==> src/rtl/refresh_sched_pkg.sv <==
// Shared definitions for the refresh scheduler.
// Holds the scheduler state encoding and the default parameter values
// used by refresh_sched and refresh_timer.
package refresh_sched_pkg;

    localparam int RATE_W_DEF = 12;  // interval register / down-counter width
    localparam int PEND_W_DEF = 3;   // owed-refresh counter width
    localparam int URG_TH_DEF = 4;   // backlog level that flags urgency

    typedef enum logic [1:0] {
        IDLE = 2'b00,
        REQ  = 2'b01,
        BUSY = 2'b10
    } state_t;

endpackage

==> src/rtl/refresh_sched_if.sv <==
// Refresh handshake between the scheduler, the bus arbiter and the
// memory controller.
//   refreq  : refresh request to the arbiter (scheduler drives)
//   refurg  : backlog is at or above the urgency threshold (scheduler drives)
//   refack  : arbiter grant level for the refresh slot (scheduler samples)
//   refdone : one-cycle completion pulse from the memory controller
// master = scheduler side, slave = arbiter / memory-controller side.
interface refresh_sched_if;

    logic refreq;
    logic refurg;
    logic refack;
    logic refdone;

    modport master (output refreq, output refurg, input refack, input refdone);
    modport slave  (input refreq, input refurg, output refack, output refdone);

endinterface

==> src/rtl/refresh_timer.sv <==
// Programmable refresh interval timer.
// Ports:
//   clk, resetl : clock, synchronous active-low reset
//   rate_ld     : write strobe for the interval register
//   rate_din    : new interval, in clocks (0 stops the timer)
//   tick        : high for the cycle that ends one full interval
module refresh_timer
    import refresh_sched_pkg::*;
#(
    parameter int RATE_W = RATE_W_DEF
) (
    input  logic              clk,
    input  logic              resetl,
    input  logic              rate_ld,
    input  logic [RATE_W-1:0] rate_din,
    output logic              tick
);

    logic [RATE_W-1:0] rate;
    logic [RATE_W-1:0] cnt;

    // cnt holds "clocks left minus one", so cnt==0 marks the last clock of
    // an interval. Loading D gives the first tick D clocks after the write.
    // A write restarts the interval, so any tick in that cycle is dropped.
    assign tick = !rate_ld && (rate != '0) && (cnt == '0);

    // NOTE: state registers use non-blocking assignments so every flop
    // samples the pre-edge values, independent of statement order.
    always_ff @(posedge clk) begin
        if (!resetl) begin
            rate <= '0;
            cnt  <= '0;
        end else if (rate_ld) begin
            rate <= rate_din;
            cnt  <= rate_din - RATE_W'(1);
        end else if (rate != '0) begin
            cnt <= (cnt == '0) ? rate - RATE_W'(1) : cnt - RATE_W'(1);
        end
    end

endmodule

==> src/rtl/refresh_sched.sv <==
// DRAM refresh scheduler.
// Divides clk by a programmable interval, keeps a saturating count of owed
// refreshes and runs the request/grant/done handshake for each refresh.
// Ports:
//   clk, resetl : clock, synchronous active-low reset
//   rate_ld     : interval register write strobe
//   rate_din    : new interval in clocks (0 stops ticking)
//   refen       : when low, timer ticks are not counted
//   bus         : refreq/refurg out, refack/refdone in (master side)
//   pend        : current owed-refresh count
//   refovf      : sticky, a tick was lost while pend was saturated
module refresh_sched
    import refresh_sched_pkg::*;
#(
    parameter int RATE_W = RATE_W_DEF,
    parameter int PEND_W = PEND_W_DEF,
    parameter int URG_TH = URG_TH_DEF
) (
    input  logic                clk,
    input  logic                resetl,
    input  logic                rate_ld,
    input  logic [RATE_W-1:0]   rate_din,
    input  logic                refen,
    refresh_sched_if.master     bus,
    output logic [PEND_W-1:0]   pend,
    output logic                refovf
);

    localparam logic [PEND_W-1:0] PEND_MAX = '1;
    localparam logic [PEND_W-1:0] URG_LVL  = PEND_W'(URG_TH);

    logic              tick;
    logic              tick_cnt;
    logic              done_acc;
    logic [PEND_W-1:0] pend_nxt;
    logic              ovf_nxt;
    state_t            state;
    state_t            state_nxt;
    logic              refreq_q;
    logic              refurg_q;

    refresh_timer #(.RATE_W(RATE_W)) u_timer (
        .clk      (clk),
        .resetl   (resetl),
        .rate_ld  (rate_ld),
        .rate_din (rate_din),
        .tick     (tick)
    );

    // NOTE: every signal written here gets a default first, so no path
    // leaves it unassigned and no latch is inferred.
    always_comb begin
        tick_cnt  = tick && refen;
        done_acc  = bus.refdone && (state == BUSY);
        pend_nxt  = pend;
        ovf_nxt   = refovf;
        state_nxt = state;

        // A counted tick and an accepted done in the same cycle cancel.
        if (tick_cnt && !done_acc) begin
            if (pend == PEND_MAX) ovf_nxt = 1'b1;
            else                  pend_nxt = pend + PEND_W'(1);
        end else if (done_acc && !tick_cnt) begin
            pend_nxt = pend - PEND_W'(1);
        end

        unique case (state)
            // Uses the registered backlog, so the request follows the
            // tick that raised pend by one cycle.
            IDLE: if (pend != '0) state_nxt = REQ;
            REQ:  if (bus.refack) state_nxt = BUSY;
            BUSY: if (done_acc)   state_nxt = (pend_nxt != '0) ? REQ : IDLE;
            default: state_nxt = IDLE;
        endcase
    end

    always_ff @(posedge clk) begin
        if (!resetl) begin
            state    <= IDLE;
            pend     <= '0;
            refovf   <= 1'b0;
            refreq_q <= 1'b0;
            refurg_q <= 1'b0;
        end else begin
            state    <= state_nxt;
            pend     <= pend_nxt;
            refovf   <= ovf_nxt;
            refreq_q <= (state_nxt == REQ);
            refurg_q <= (pend_nxt >= URG_LVL);
        end
    end

    assign bus.refreq = refreq_q;
    assign bus.refurg = refurg_q;

endmodule

==> src/flat_wrapper.sv <==
// flat-port wrapper written by rule: the top's interface ports become plain ports
module refresh_sched_flat import refresh_sched_pkg::*;
#(
    parameter int RATE_W = RATE_W_DEF,
    parameter int PEND_W = PEND_W_DEF,
    parameter int URG_TH = URG_TH_DEF
)
  (clk, resetl, rate_ld, rate_din, refen, pend, refovf, bus_refreq, bus_refurg, bus_refack, bus_refdone);
  refresh_sched_if bus_i ();
  input  logic clk;
  input  logic resetl;
  input  logic rate_ld;
  input  logic [RATE_W-1:0] rate_din;
  input  logic refen;
  output logic [PEND_W-1:0] pend;
  output logic refovf;
  output wire logic [$bits(bus_i.refreq)-1:0] bus_refreq;
  output wire logic [$bits(bus_i.refurg)-1:0] bus_refurg;
  input wire logic [$bits(bus_i.refack)-1:0] bus_refack;
  input wire logic [$bits(bus_i.refdone)-1:0] bus_refdone;
  assign bus_refreq = bus_i.refreq;
  assign bus_refurg = bus_i.refurg;
  assign bus_i.refack = bus_refack;
  assign bus_i.refdone = bus_refdone;
  refresh_sched #(.RATE_W(RATE_W), .PEND_W(PEND_W), .URG_TH(URG_TH)) u_core (.clk(clk), .resetl(resetl), .rate_ld(rate_ld), .rate_din(rate_din), .refen(refen), .bus(bus_i), .pend(pend), .refovf(refovf));
endmodule
==> config.mk <==
export PLATFORM = asap7
export DESIGN_NAME = refresh_sched_flat
export DESIGN_NICKNAME = d
export VERILOG_FILES = /design/src/rtl/refresh_sched_pkg.sv /design/src/rtl/refresh_sched_if.sv /design/src/rtl/refresh_timer.sv /design/src/rtl/refresh_sched.sv /design/src/flat_wrapper.sv
export SDC_FILE = /design/constraint.sdc
export NUM_CORES = 1
export LEC_CHECK = 0
export BUFFER_PORTS_ARGS = -buffer_cell BUFx2_ASAP7_75t_R
export CORE_AREA = 1 1 8.4 8.6
export CORNER = TC
export CTS_CLUSTER_DIAMETER = 40
export DETAILED_ROUTE_END_ITERATION = 8
export DIE_AREA = 0 0 9.4 9.6
export GPL_TIMING_DRIVEN = 0
export PLACE_DENSITY_LB_ADDON = 0.25
export SLEW_MARGIN = 40
export SYNTH_ARGS = -nofsm -noshare
export SYNTH_HDL_FRONTEND = slang
export SYNTH_HIERARCHICAL = 1
export SYNTH_MINIMUM_KEEP_SIZE = 0
export SYNTH_SLANG_ARGS = --single-unit
==> constraint.sdc <==
# times in ps, capacitances in fF
create_clock -name clk -period 910 [get_ports clk]
set_input_delay 227.5 -clock clk [delete_from_list [all_inputs] [get_ports clk]]
set_output_delay 227.5 -clock clk [all_outputs]
set_load 1 [all_outputs]
==> impl_metrics.yaml, run 1 <==
outcome:
  status: "finished, final reports clean"
final_layout:
  syn2layout_area_growth_pct: 14.0
  fin_nets: 278
  drive_gt1_frac: 0.387
  antenna_cells: 0
  stdcell_area_um2: 32.7
clocking:
  numCtsBuffers: 5
  ctsHtreeMaxLevel: 2
  clockBufferDepth: 2
  clock_sinks: 30
  clkLatencyLatePin_ps: 53
  clk_pin_slew_ps: 31
  root_buffer: "BUFx2"
  ctsResizeCount: 0
  cts_tree: "built"
  cts_hold_buf: 0
  postCtsSetupRepairBufs: 0
floorplanning:
  rows: 27
  initial_core_util: 0.536
  die_h_um: 9.60
  ios: 24
  dieArea_um2: 90.2
  fp.coreArea_um2: 53.5
  die_x_um: 9.40
sta:
  hold_viol: 0
  rsz0062_at_grt: "false"
  setup_tns_ps: 0
  clock-skew-final_ps: 4.99
  tightest_slew_ps: 72.1
  layout_min_cycle_time_ps: 431
  final.period_utilization: 0.473
  max_freq_ghz: 2.32
  setup_viol: 0
  relSlewSlack: 0.775
  drv_slew: 0
power:
  p_comb_frac: 0.261
  powerDensity_mw_per_mm2: 3140
  leakage_nw: 27.9
  seq_power_share: 0.448
  internal_power_w: 0.0000713
  peakVddDrop_uv: 721
  switchingPower_w: 0.0000314
  swShare: 0.305
  clkPwrFrac: 0.291
drt:
  drc: 0
  vias: 2228
  drt-initial-drc-count: 67
  vias_per_cell: 7.07
  wl_per_cell_um: 1.73
  finalWirelength_um: 544
  ant_nets: 0
  drtPass1Iterations: 4
setup_path:
  cp_num_buf_inv: 3
  cp.required_ps: 958
  crit_type: "input port to flip-flop"
  cp_max_fo: 10
  critPathCaptureType: "flip-flop"
  crit_family: "simple AND/OR/NAND/NOR gates"
  slowest_delay_ps: 44
  crit_chain: "BUFx12f -> INVx8 -> AND4x2 -> BUFx6f -> AO221x2 -> OR3x1 -> OR3x1 -> OA211x2 -> OR3x1"
  cp.arrival_ps: 479
  cp_slowest_cell: "AO221x2"
  start_kind: "input port"
  crit_top_cell: "OR3x1"
placed_design:
  gp_congestion: 0.521
  place_area_um2: 31.9
  portBuffers: 22
  place_hpwl_um: 411
logic_synthesis:
  ys.flop_type: "DFFHQNx1"
  synthTopCellsByArea: "DFFHQNx1, NAND2x1, NOR2x1, OA211x2, OA21x2"
  syn_avg_cell_area_um2: 0.124
  yosysTopAreaCell: "DFFHQNx1"
  synth_common_cells: "DFFHQNx1, INVx1, NAND2x1"
  yosys.cell_types.count: 39
  ys_seq_elements: 30
  yosys_warnings: 34
  synth_cells: 231
  synth_top_area_frac: 0.305
  ys_seq_area_frac: 0.305
  ys_async_sr_fraction: 0
  synth_most_common_cell: "DFFHQNx1"
  syn_nets: 249
  syn_area_um2: 28.7
grt:
  grt_pass1_wl_um: 898
  grt-ovfl-total: 0
  track_usage: 0.0785
  grt_max_degree: 11
  grt_pass1_vias: 1989
job:
  max_cap_violations: 0
hold_path:
  hold_path_class: "flip-flop to flip-flop"
==> cells in the final DEF (no fill, tap or decap), types with 3 or more instances in the layout <==
| cell | n |
|---|---|
| NOR2x1 | 16 |
| OA211x2 | 12 |
| OAI21x1 | 3 |
| AND2x2 | 6 |
| AO32x1 | 4 |
| BUFx2 | 35 |
| OR4x1 | 5 |
| AO22x2 | 4 |
| AND4x1 | 7 |
| OR3x1 | 15 |
| NAND2x1 | 21 |
| XNOR2x2 | 4 |
| OA21x2 | 13 |
| AO221x1 | 5 |
| AOI21x1 | 7 |
| OR2x2 | 9 |
| AO21x1 | 8 |
| INVx1 | 22 |
| AND3x1 | 7 |
| DFFHQNx1 | 30 |
==> worst reg2reg max path, stage delays in order (launching register included) <==
cell      delay, ps
DFFHQNx1         69
AND4x1           40
AND4x2           45
BUFx6f           25
AO22x1           34
OR2x2            34
OR3x1            26
AND4x1           31
AO221x1          20
==> layout make-up <==
class | instances | area (µm²)
inverter | 26 | 1.39
fill | 291 | 20.8
timing repair buffer | 22 | 1.60
multi-input combinational | 162 | 17.3
clock inverter | 1 | 0.0729
buffer | 13 | 1.31
sequential | 30 | 8.75
clock buffer | 7 | 0.773
tap | 54 | 1.57
==> stage by stage <==
| step | hold slack [ps] | std cells | util | total power (W) | setup slack, ps |
|---|---|---|---|---|---|
| 6_report | 52.5 | 315 | 0.611 | 0.000103 | 479 |
| 5_1_grt | 53.4 | 315 | 0.611 | 0.000106 | 474 |
| 4_1_cts | 52.8 | 315 | 0.611 | 0.000103 | 482 |
| 3_5_place_dp | 53.5 | 307 | 0.596 | 0.0000742 | 424 |
| 3_3_place_gp | 52.9 | 307 | 0.596 | 0.0000741 | 426 |
| 2_1_floorplan | 51.6 | 231 | - | 0.0000698 | 441 |
==> worst paths after layout <==
| kind | startpoint | to | slack (ps) | depth (start not counted) |
|---|---|---|---|---|
| max | rate_ld | u_core/u_timer/cnt[11] | 479 | 9 |
| min | u_core/refovf | u_core/refovf | 52 | 1 |
| max reg2reg | u_core/u_timer/cnt[6] | u_core/u_timer/cnt[7] | 573 | 8 |
| min reg2reg | u_core/refovf | u_core/refovf | 52 | 1 |
==> per-layer routing <==
metal,part of all wire,wire (µm),global-route usage
M2,0.41,224,0.182
M4,0.10,57,0.0328
M7,0,0,0
M6,0,0,0
M5,0.022,12,0.0209
M3,0.46,250,0.146
==> power groups by stage <==
stage	registers, W	clock network, W	logic (W)
floorplan	0.0000470	0	0.0000228
global placement	0.0000476	0	0.0000265
detailed placement	0.0000476	0	0.0000267
CTS	0.0000460	0.0000300	0.0000267
global route	0.0000462	0.0000314	0.0000280
finish	0.0000460	0.0000299	0.0000268
==> sequential cells by signal (all words and copies together) (netlist names) <==
register             count
u_core/bus.refreq        1
u_core/pend              3
u_core/refovf            1
u_core/state             1
u_core/u_timer/cnt      12
u_core/u_timer/rate     12
==> logic make-up (layout without fill, tap and decap cells) <==
group | after synthesis | in the layout | share of synthesized area
DFF | 30 | 30 | 0.305
buffers and inverters | 39 | 69 | 0.0940
xor gates and xnor gates | 4 | 4 | 0.0223
AOI/OAI and AO/OA | 65 | 65 | 0.277
and+or+nand+nor | 93 | 93 | 0.302
Power figures use the tool's default switching activity.
==> inputs of run 2 (changes only) <==
--- a/config.mk
+++ b/config.mk
@@ -6,11 +6,11 @@
 export NUM_CORES = 1
 export LEC_CHECK = 0
 export BUFFER_PORTS_ARGS = -buffer_cell BUFx2_ASAP7_75t_R
-export CORE_AREA = 1 1 8.4 8.6
+export CORE_AREA = 1 1 8.5 8.7
 export CORNER = TC
 export CTS_CLUSTER_DIAMETER = 40
 export DETAILED_ROUTE_END_ITERATION = 8
-export DIE_AREA = 0 0 9.4 9.6
+export DIE_AREA = 0 0 9.5 9.7
 export GPL_TIMING_DRIVEN = 0
 export PLACE_DENSITY_LB_ADDON = 0.25
 export SLEW_MARGIN = 40
==> constraint.sdc (replaced) <==
# times in ps, capacitances in fF
create_clock -name clk -period 390 [get_ports clk]
set_input_delay 97.5 -clock clk [delete_from_list [all_inputs] [get_ports clk]]
set_output_delay 97.5 -clock clk [all_outputs]
set_load 1 [all_outputs]
==> run 2 against run 1 <==
  * Non-clock buffer count is the same
  * Critical path depth shrank 1
  * Largest power group unchanged
  * Clock power grew 60%
  * Global-route usage shrank 0.37 points
==> impl_metrics.yaml, run 2 (synthesized netlist as in run 1, its figures left out) <==
setup_path:
  crit_chain: "AND4x1 -> AND4x2 -> BUFx6f -> AO22x1 -> OR2x2 -> OR3x1 -> AND4x1 -> AO221x1"
  cp.required_ps: 430
  start_kind: "flip-flop"
  crit_top_cell: "AND4x1"
  crit_family: "simple AND/OR/NAND/NOR gates"
  cp_slowest_cell: "DFFHQNx1"
  critPathLaunch: "u_core/u_timer/cnt[6]"
  cp_num_buf_inv: 1
  crit_type: "flip-flop to flip-flop"
  cp.arrival_ps: 373
  cp_max_fo: 10
  critPathCaptureType: "flip-flop"
  reg2reg_from: "u_core/u_timer/cnt[6]"
  slowest_delay_ps: 69
drt:
  drc: 0
  ant_nets: 0
  vias: 2156
  vias_per_cell: 6.82
  drtPass1Iterations: 4
  finalWirelength_um: 540
  drt-initial-drc-count: 58
  wl_per_cell_um: 1.71
clocking:
  clk_pin_slew_ps: 28
  clock_sinks: 30
  root_buffer: "BUFx2"
  ctsHtreeMaxLevel: 2
  ctsResizeCount: 0
  clkLatencyLatePin_ps: 51
  postCtsSetupRepairBufs: 0
  clockBufferDepth: 2
  cts_hold_buf: 0
  numCtsBuffers: 5
  cts_tree: "built"
outcome:
  status: "finished, final reports clean"
final_layout:
  seq_area_um2: 8.75
  final_common_cell: "BUFx2"
  mostFrequentLayoutCells: "BUFx2, DFFHQNx1, INVx1"
  fillers: 320
  reg.largest.list: "u_core/u_timer/cnt: 12 flops, u_core/u_timer/rate: 12 flops, u_core/pend: 3 flops"
  drive_gt1_frac: 0.385
  fin_nets: 278
  multi_input_area_um2: 17.3
  antenna_cells: 0
  syn2layout_area_growth_pct: 13.1
floorplanning:
  dieArea_um2: 92.2
  fp.coreArea_um2: 56.3
  die_h_um: 9.70
  rows: 28
  die_x_um: 9.50
  ios: 24
  initial_core_util: 0.510
power:
  p_total_w: 0.000218
  internal_power_w: 0.000149
  switchingPower_w: 0.0000683
  clkPwrFrac: 0.219
  leakage_nw: 27.3
  peakVddDrop_uv: 1350
  powerDensity_mw_per_mm2: 6700
  p_comb_frac: 0.287
  swShare: 0.314
  seq_power_share: 0.494
sta:
  final.period_utilization: 0.853
  layout_min_cycle_time_ps: 333
  relSlewSlack: 0.775
  rsz0062_at_grt: "false"
  tightest_slew_ps: 71.9
  drv_slew: 0
  setup_viol: 0
  clock-skew-final_ps: 4.61
  setup_tns_ps: 0
  hold_viol: 0
  max_freq_ghz: 3.01
hold_path:
  min_from: "u_core/refovf"
  hold_path_class: "flip-flop to flip-flop"
placed_design:
  place_hpwl_um: 408
  gp_congestion: 0.525
  portBuffers: 22
grt:
  grt_pass1_vias: 1950
  grt_max_degree: 11
  track_usage: 0.0748
  grt_pass1_wl_um: 881
  grt-ovfl-total: 0
job:
  max_cap_violations: 0
==> run 2: per-stage QoR <==
step,setup WS [ps],area (µm²),hold WS (ps),instances,util
floorplan,51.2,28.7,51.6,231,-
global placement,37.4,31.9,52.8,309,0.567
detailed placement,37.4,31.9,53.5,309,0.567
CTS,59.8,32.5,53.0,316,0.576
global route,50.1,32.5,53.5,316,0.576
finish,57.3,32.5,52.5,316,0.576
==> run 2: routing by layer <==
| layer | wire (µm) | GRT usage |
|---|---|---|
| M7 | 0 | 0 |
| M6 | 0 | 0 |
| M5 | 16 | 0.0238 |
| M4 | 51 | 0.0284 |
| M3 | 251 | 0.135 |
| M2 | 220 | 0.180 |
==> run 2: layout make-up <==
type,instances,share of cell area
multi-input combinational,162,0.532
sequential,30,0.270
inverter,26,0.0427
clock buffer,7,0.0157
tap,56,0.0503
timing repair buffer,22,0.0494
buffer,13,0.0404
==> run 2: power by group through the flow <==
| stage | sequential (W) | combinational (W) | clock, W |
|---|---|---|---|
| global placement | 0.000111 | 0.0000618 | 0 |
| CTS | 0.000107 | 0.0000622 | 0.0000486 |
| finish | 0.000107 | 0.0000624 | 0.0000477 |
| global route | 0.000108 | 0.0000651 | 0.0000511 |
| floorplan | 0.000110 | 0.0000531 | 0 |
| detailed placement | 0.000111 | 0.0000621 | 0 |
==> run 2: final timing paths <==
check	slack (ps)	cells after the start	to
setup / recovery	57	8	u_core/u_timer/cnt[7]
hold reg to reg	52	1	u_core/refovf
hold / removal	52	1	u_core/refovf
setup reg to reg	57	8	u_core/u_timer/cnt[7]
==> inputs of run 3 (changes only) <==
--- a/config.mk
+++ b/config.mk
@@ -16,6 +16,4 @@
 export SLEW_MARGIN = 40
 export SYNTH_ARGS = -nofsm -noshare
 export SYNTH_HDL_FRONTEND = slang
-export SYNTH_HIERARCHICAL = 1
-export SYNTH_MINIMUM_KEEP_SIZE = 0
 export SYNTH_SLANG_ARGS = --single-unit
==> run 3 against run 2 <==
  * Die area stayed put
  * Synthesized area is 0.10% lower
  * Non-clock buffer count is 3 higher
  * Register-to-register slack worse by 17 ps
  * Critical path depth stayed put
  * Combinational power is 11% higher
  * Via count is 0.28% higher
  * Critical path type unchanged
  * Critical endpoint is now u_core.u_timer.cnt[11]
==> impl_metrics.yaml, run 3 <==
logic_synthesis:
  synth_top_area_frac: 0.305
  yosysTopAreaCell: "DFFHQNx1"
  syn_avg_cell_area_um2: 0.127
  yosys_warnings: 1
  ys_async_sr_fraction: 0
  syn_area_um2: 28.7
  synth_most_common_cell: "DFFHQNx1"
  syn_nets: 244
  ys_seq_elements: 30
  synth_cells: 226
  yosys.cell_types.count: 29
  synth_common_cells: "DFFHQNx1, AND4x1, INVx1"
  ys.flop_type: "DFFHQNx1"
  synthTopCellsByArea: "DFFHQNx1, AND4x1, OA21x2, AO21x1, OA31x2"
  ys_seq_area_frac: 0.305
hold_path:
  worstHoldPathCells: 1
  hold_end: "u_core.refovf"
  hold_path_class: "flip-flop to flip-flop"
  min_from: "u_core.refovf"
final_layout:
  reg.largest.list: "u_core.u_timer.cnt: 12 flops, u_core.u_timer.rate: 12 flops, u_core.pend: 3 flops"
  syn2layout_area_growth_pct: 12.8
  fin_nets: 272
  drive_gt1_frac: 0.398
  finalCoreUtilization: 0.574
  antenna_cells: 0
  mostFrequentLayoutCells: "BUFx2, DFFHQNx1, INVx1, AND4x1, OA21x2"
  final_common_cell: "BUFx2"
clocking:
  postCtsSetupRepairBufs: 0
  root_buffer: "BUFx2"
  ctsHtreeMaxLevel: 2
  clk_pin_slew_ps: 27
  cts_tree: "built"
  ctsResizeCount: 0
  clock_sinks: 30
  clkLatencyLatePin_ps: 50
  numCtsBuffers: 5
  clockBufferDepth: 2
  cts_hold_buf: 0
placed_design:
  place_hpwl_um: 414
  portBuffers: 21
  gp_congestion: 0.517
setup_path:
  cp_slowest_cell: "DFFHQNx1"
  rr_endpoint: "u_core.u_timer.cnt[11]"
  crit_top_cell: "AND4x1"
  r2r_cells: 8
  crit_chain: "AND4x1 -> BUFx2 -> AND4x1 -> OA21x2 -> BUFx3 -> OR4x1 -> OA31x2 -> AO211x2"
  slowest_delay_ps: 69
  crit_type: "flip-flop to flip-flop"
  r2r_setup_slack_ps: 40
  cp_max_fo: 10
  cp.arrival_ps: 389
  reg2reg_from: "u_core.u_timer.cnt[8]"
  critPathCaptureType: "flip-flop"
  cp.required_ps: 429
  start_kind: "flip-flop"
power:
  leakage_nw: 25.8
  peakVddDrop_uv: 1280
  p_total_w: 0.000224
  powerDensity_mw_per_mm2: 6920
grt:
  grt_max_degree: 11
  grt_pass1_vias: 2008
  grt_pass1_wl_um: 923
  grt-ovfl-total: 0
  track_usage: 0.0787
sta:
  layout_min_cycle_time_ps: 350
  setup_viol: 0
  hold_viol: 0
  clock-skew-final_ps: 4.06
  drv_slew: 0
  tightest_slew_ps: 74.9
  whs_ps: 53.3
  rsz0062_at_grt: "false"
  max_freq_ghz: 2.86
  setup_tns_ps: 0
  relSlewSlack: 0.766
  final.period_utilization: 0.898
floorplanning:
  rows: 28
  die_h_um: 9.70
  dieArea_um2: 92.2
  initial_core_util: 0.509
  ios: 24
  die_x_um: 9.50
  fp.coreArea_um2: 56.3
drt:
  finalWirelength_um: 546
  drt-initial-drc-count: 38
  drc: 0
  vias: 2162
  vias_per_cell: 6.97
  wl_per_cell_um: 1.76
  drtPass1Iterations: 3
  ant_nets: 0
outcome:
  status: "finished, final reports clean"
job:
  max_cap_violations: 0
-- run 3: changes by cell type after synthesis, moves of 5 or more --
cell,delta
OA21x2,+5
OA31x2,+6
AO221x1,-5
AND4x1,+12
NAND2x1,-8
AO21x1,+7
NOR2x1,-7
OR3x1,-6
-- run 3: layout make-up --
type	instances	area, µm²
plain buffers	17	1.60
well taps	56	1.63
multi-input cells	160	17.5
inverters	19	0.831
flip-flops and latches	30	8.75
repair buffers	21	1.53
fillers	330	24.0
clock buffers	7	0.510
-- run 3: worst max-delay path: cells and delay by family (launching register included) --
family / cells / cell delay [ps]
AND/OR/NAND/NOR: 3 / 120
flip-flops: 1 / 69
buffers and inverters: 2 / 64
AO/OA/AOI/OAI: 3 / 81
-- run 3: power breakdown --
| part | leakage, nW | total, W | internal, W | switching, W |
|---|---|---|---|---|
| Clock | 0.477 | 0.0000479 | 0.0000181 | 0.0000298 |
| Sequential | 6.77 | 0.000107 | 0.0000998 | 0.00000679 |
| Combinational | 18.6 | 0.0000694 | 0.0000334 | 0.0000359 |
-- run 3: worst max-delay path by stage --
| stage | startpoint | to | slack [ps] | cells after the start |
|---|---|---|---|---|
| 6_report | u_core.u_timer.cnt[8] | u_core.u_timer.cnt[11] | 40 | 8 |
| 5_1_grt | u_core.u_timer.cnt[8] | u_core.u_timer.cnt[11] | 34 | 8 |
| 4_1_cts | u_core.u_timer.cnt[8] | u_core.u_timer.cnt[11] | 45 | 8 |
| 3_5_place_dp | rate_ld | u_core.u_timer.cnt[11] | 14 | 8 |
| 3_3_place_gp | rate_ld | u_core.u_timer.cnt[11] | 15 | 8 |
| 2_1_floorplan | rate_ld | u_core.u_timer.cnt[11] | 29 | 8 |
-- run 3: routing by layer --
layer,routed length (µm),up-vias,global-route usage
M1,-,863,-
M7,0,-,0
M6,0,0,0
M4,44,18,0.0252
M3,252,113,0.141
M5,13,0,0.0234
M2,235,1168,0.196
-- run 3: logic make-up after synthesis --
logic type             share of synthesized area
AND/OR/NAND/NOR                            0.294
XOR/XNOR                                  0.0224
flip-flops                                 0.305
buffers and inverters                     0.0849
AO/OA/AOI/OAI                              0.294
-- run 3: per-stage QoR --
stage	setup WS, ps	std cells	instance area [µm²]
2_1_floorplan	28.9	226	28.7
3_3_place_gp	14.6	303	31.8
3_5_place_dp	14.3	303	31.8
4_1_cts	44.8	310	32.4
5_1_grt	33.9	310	32.4
6_report	39.8	310	32.4
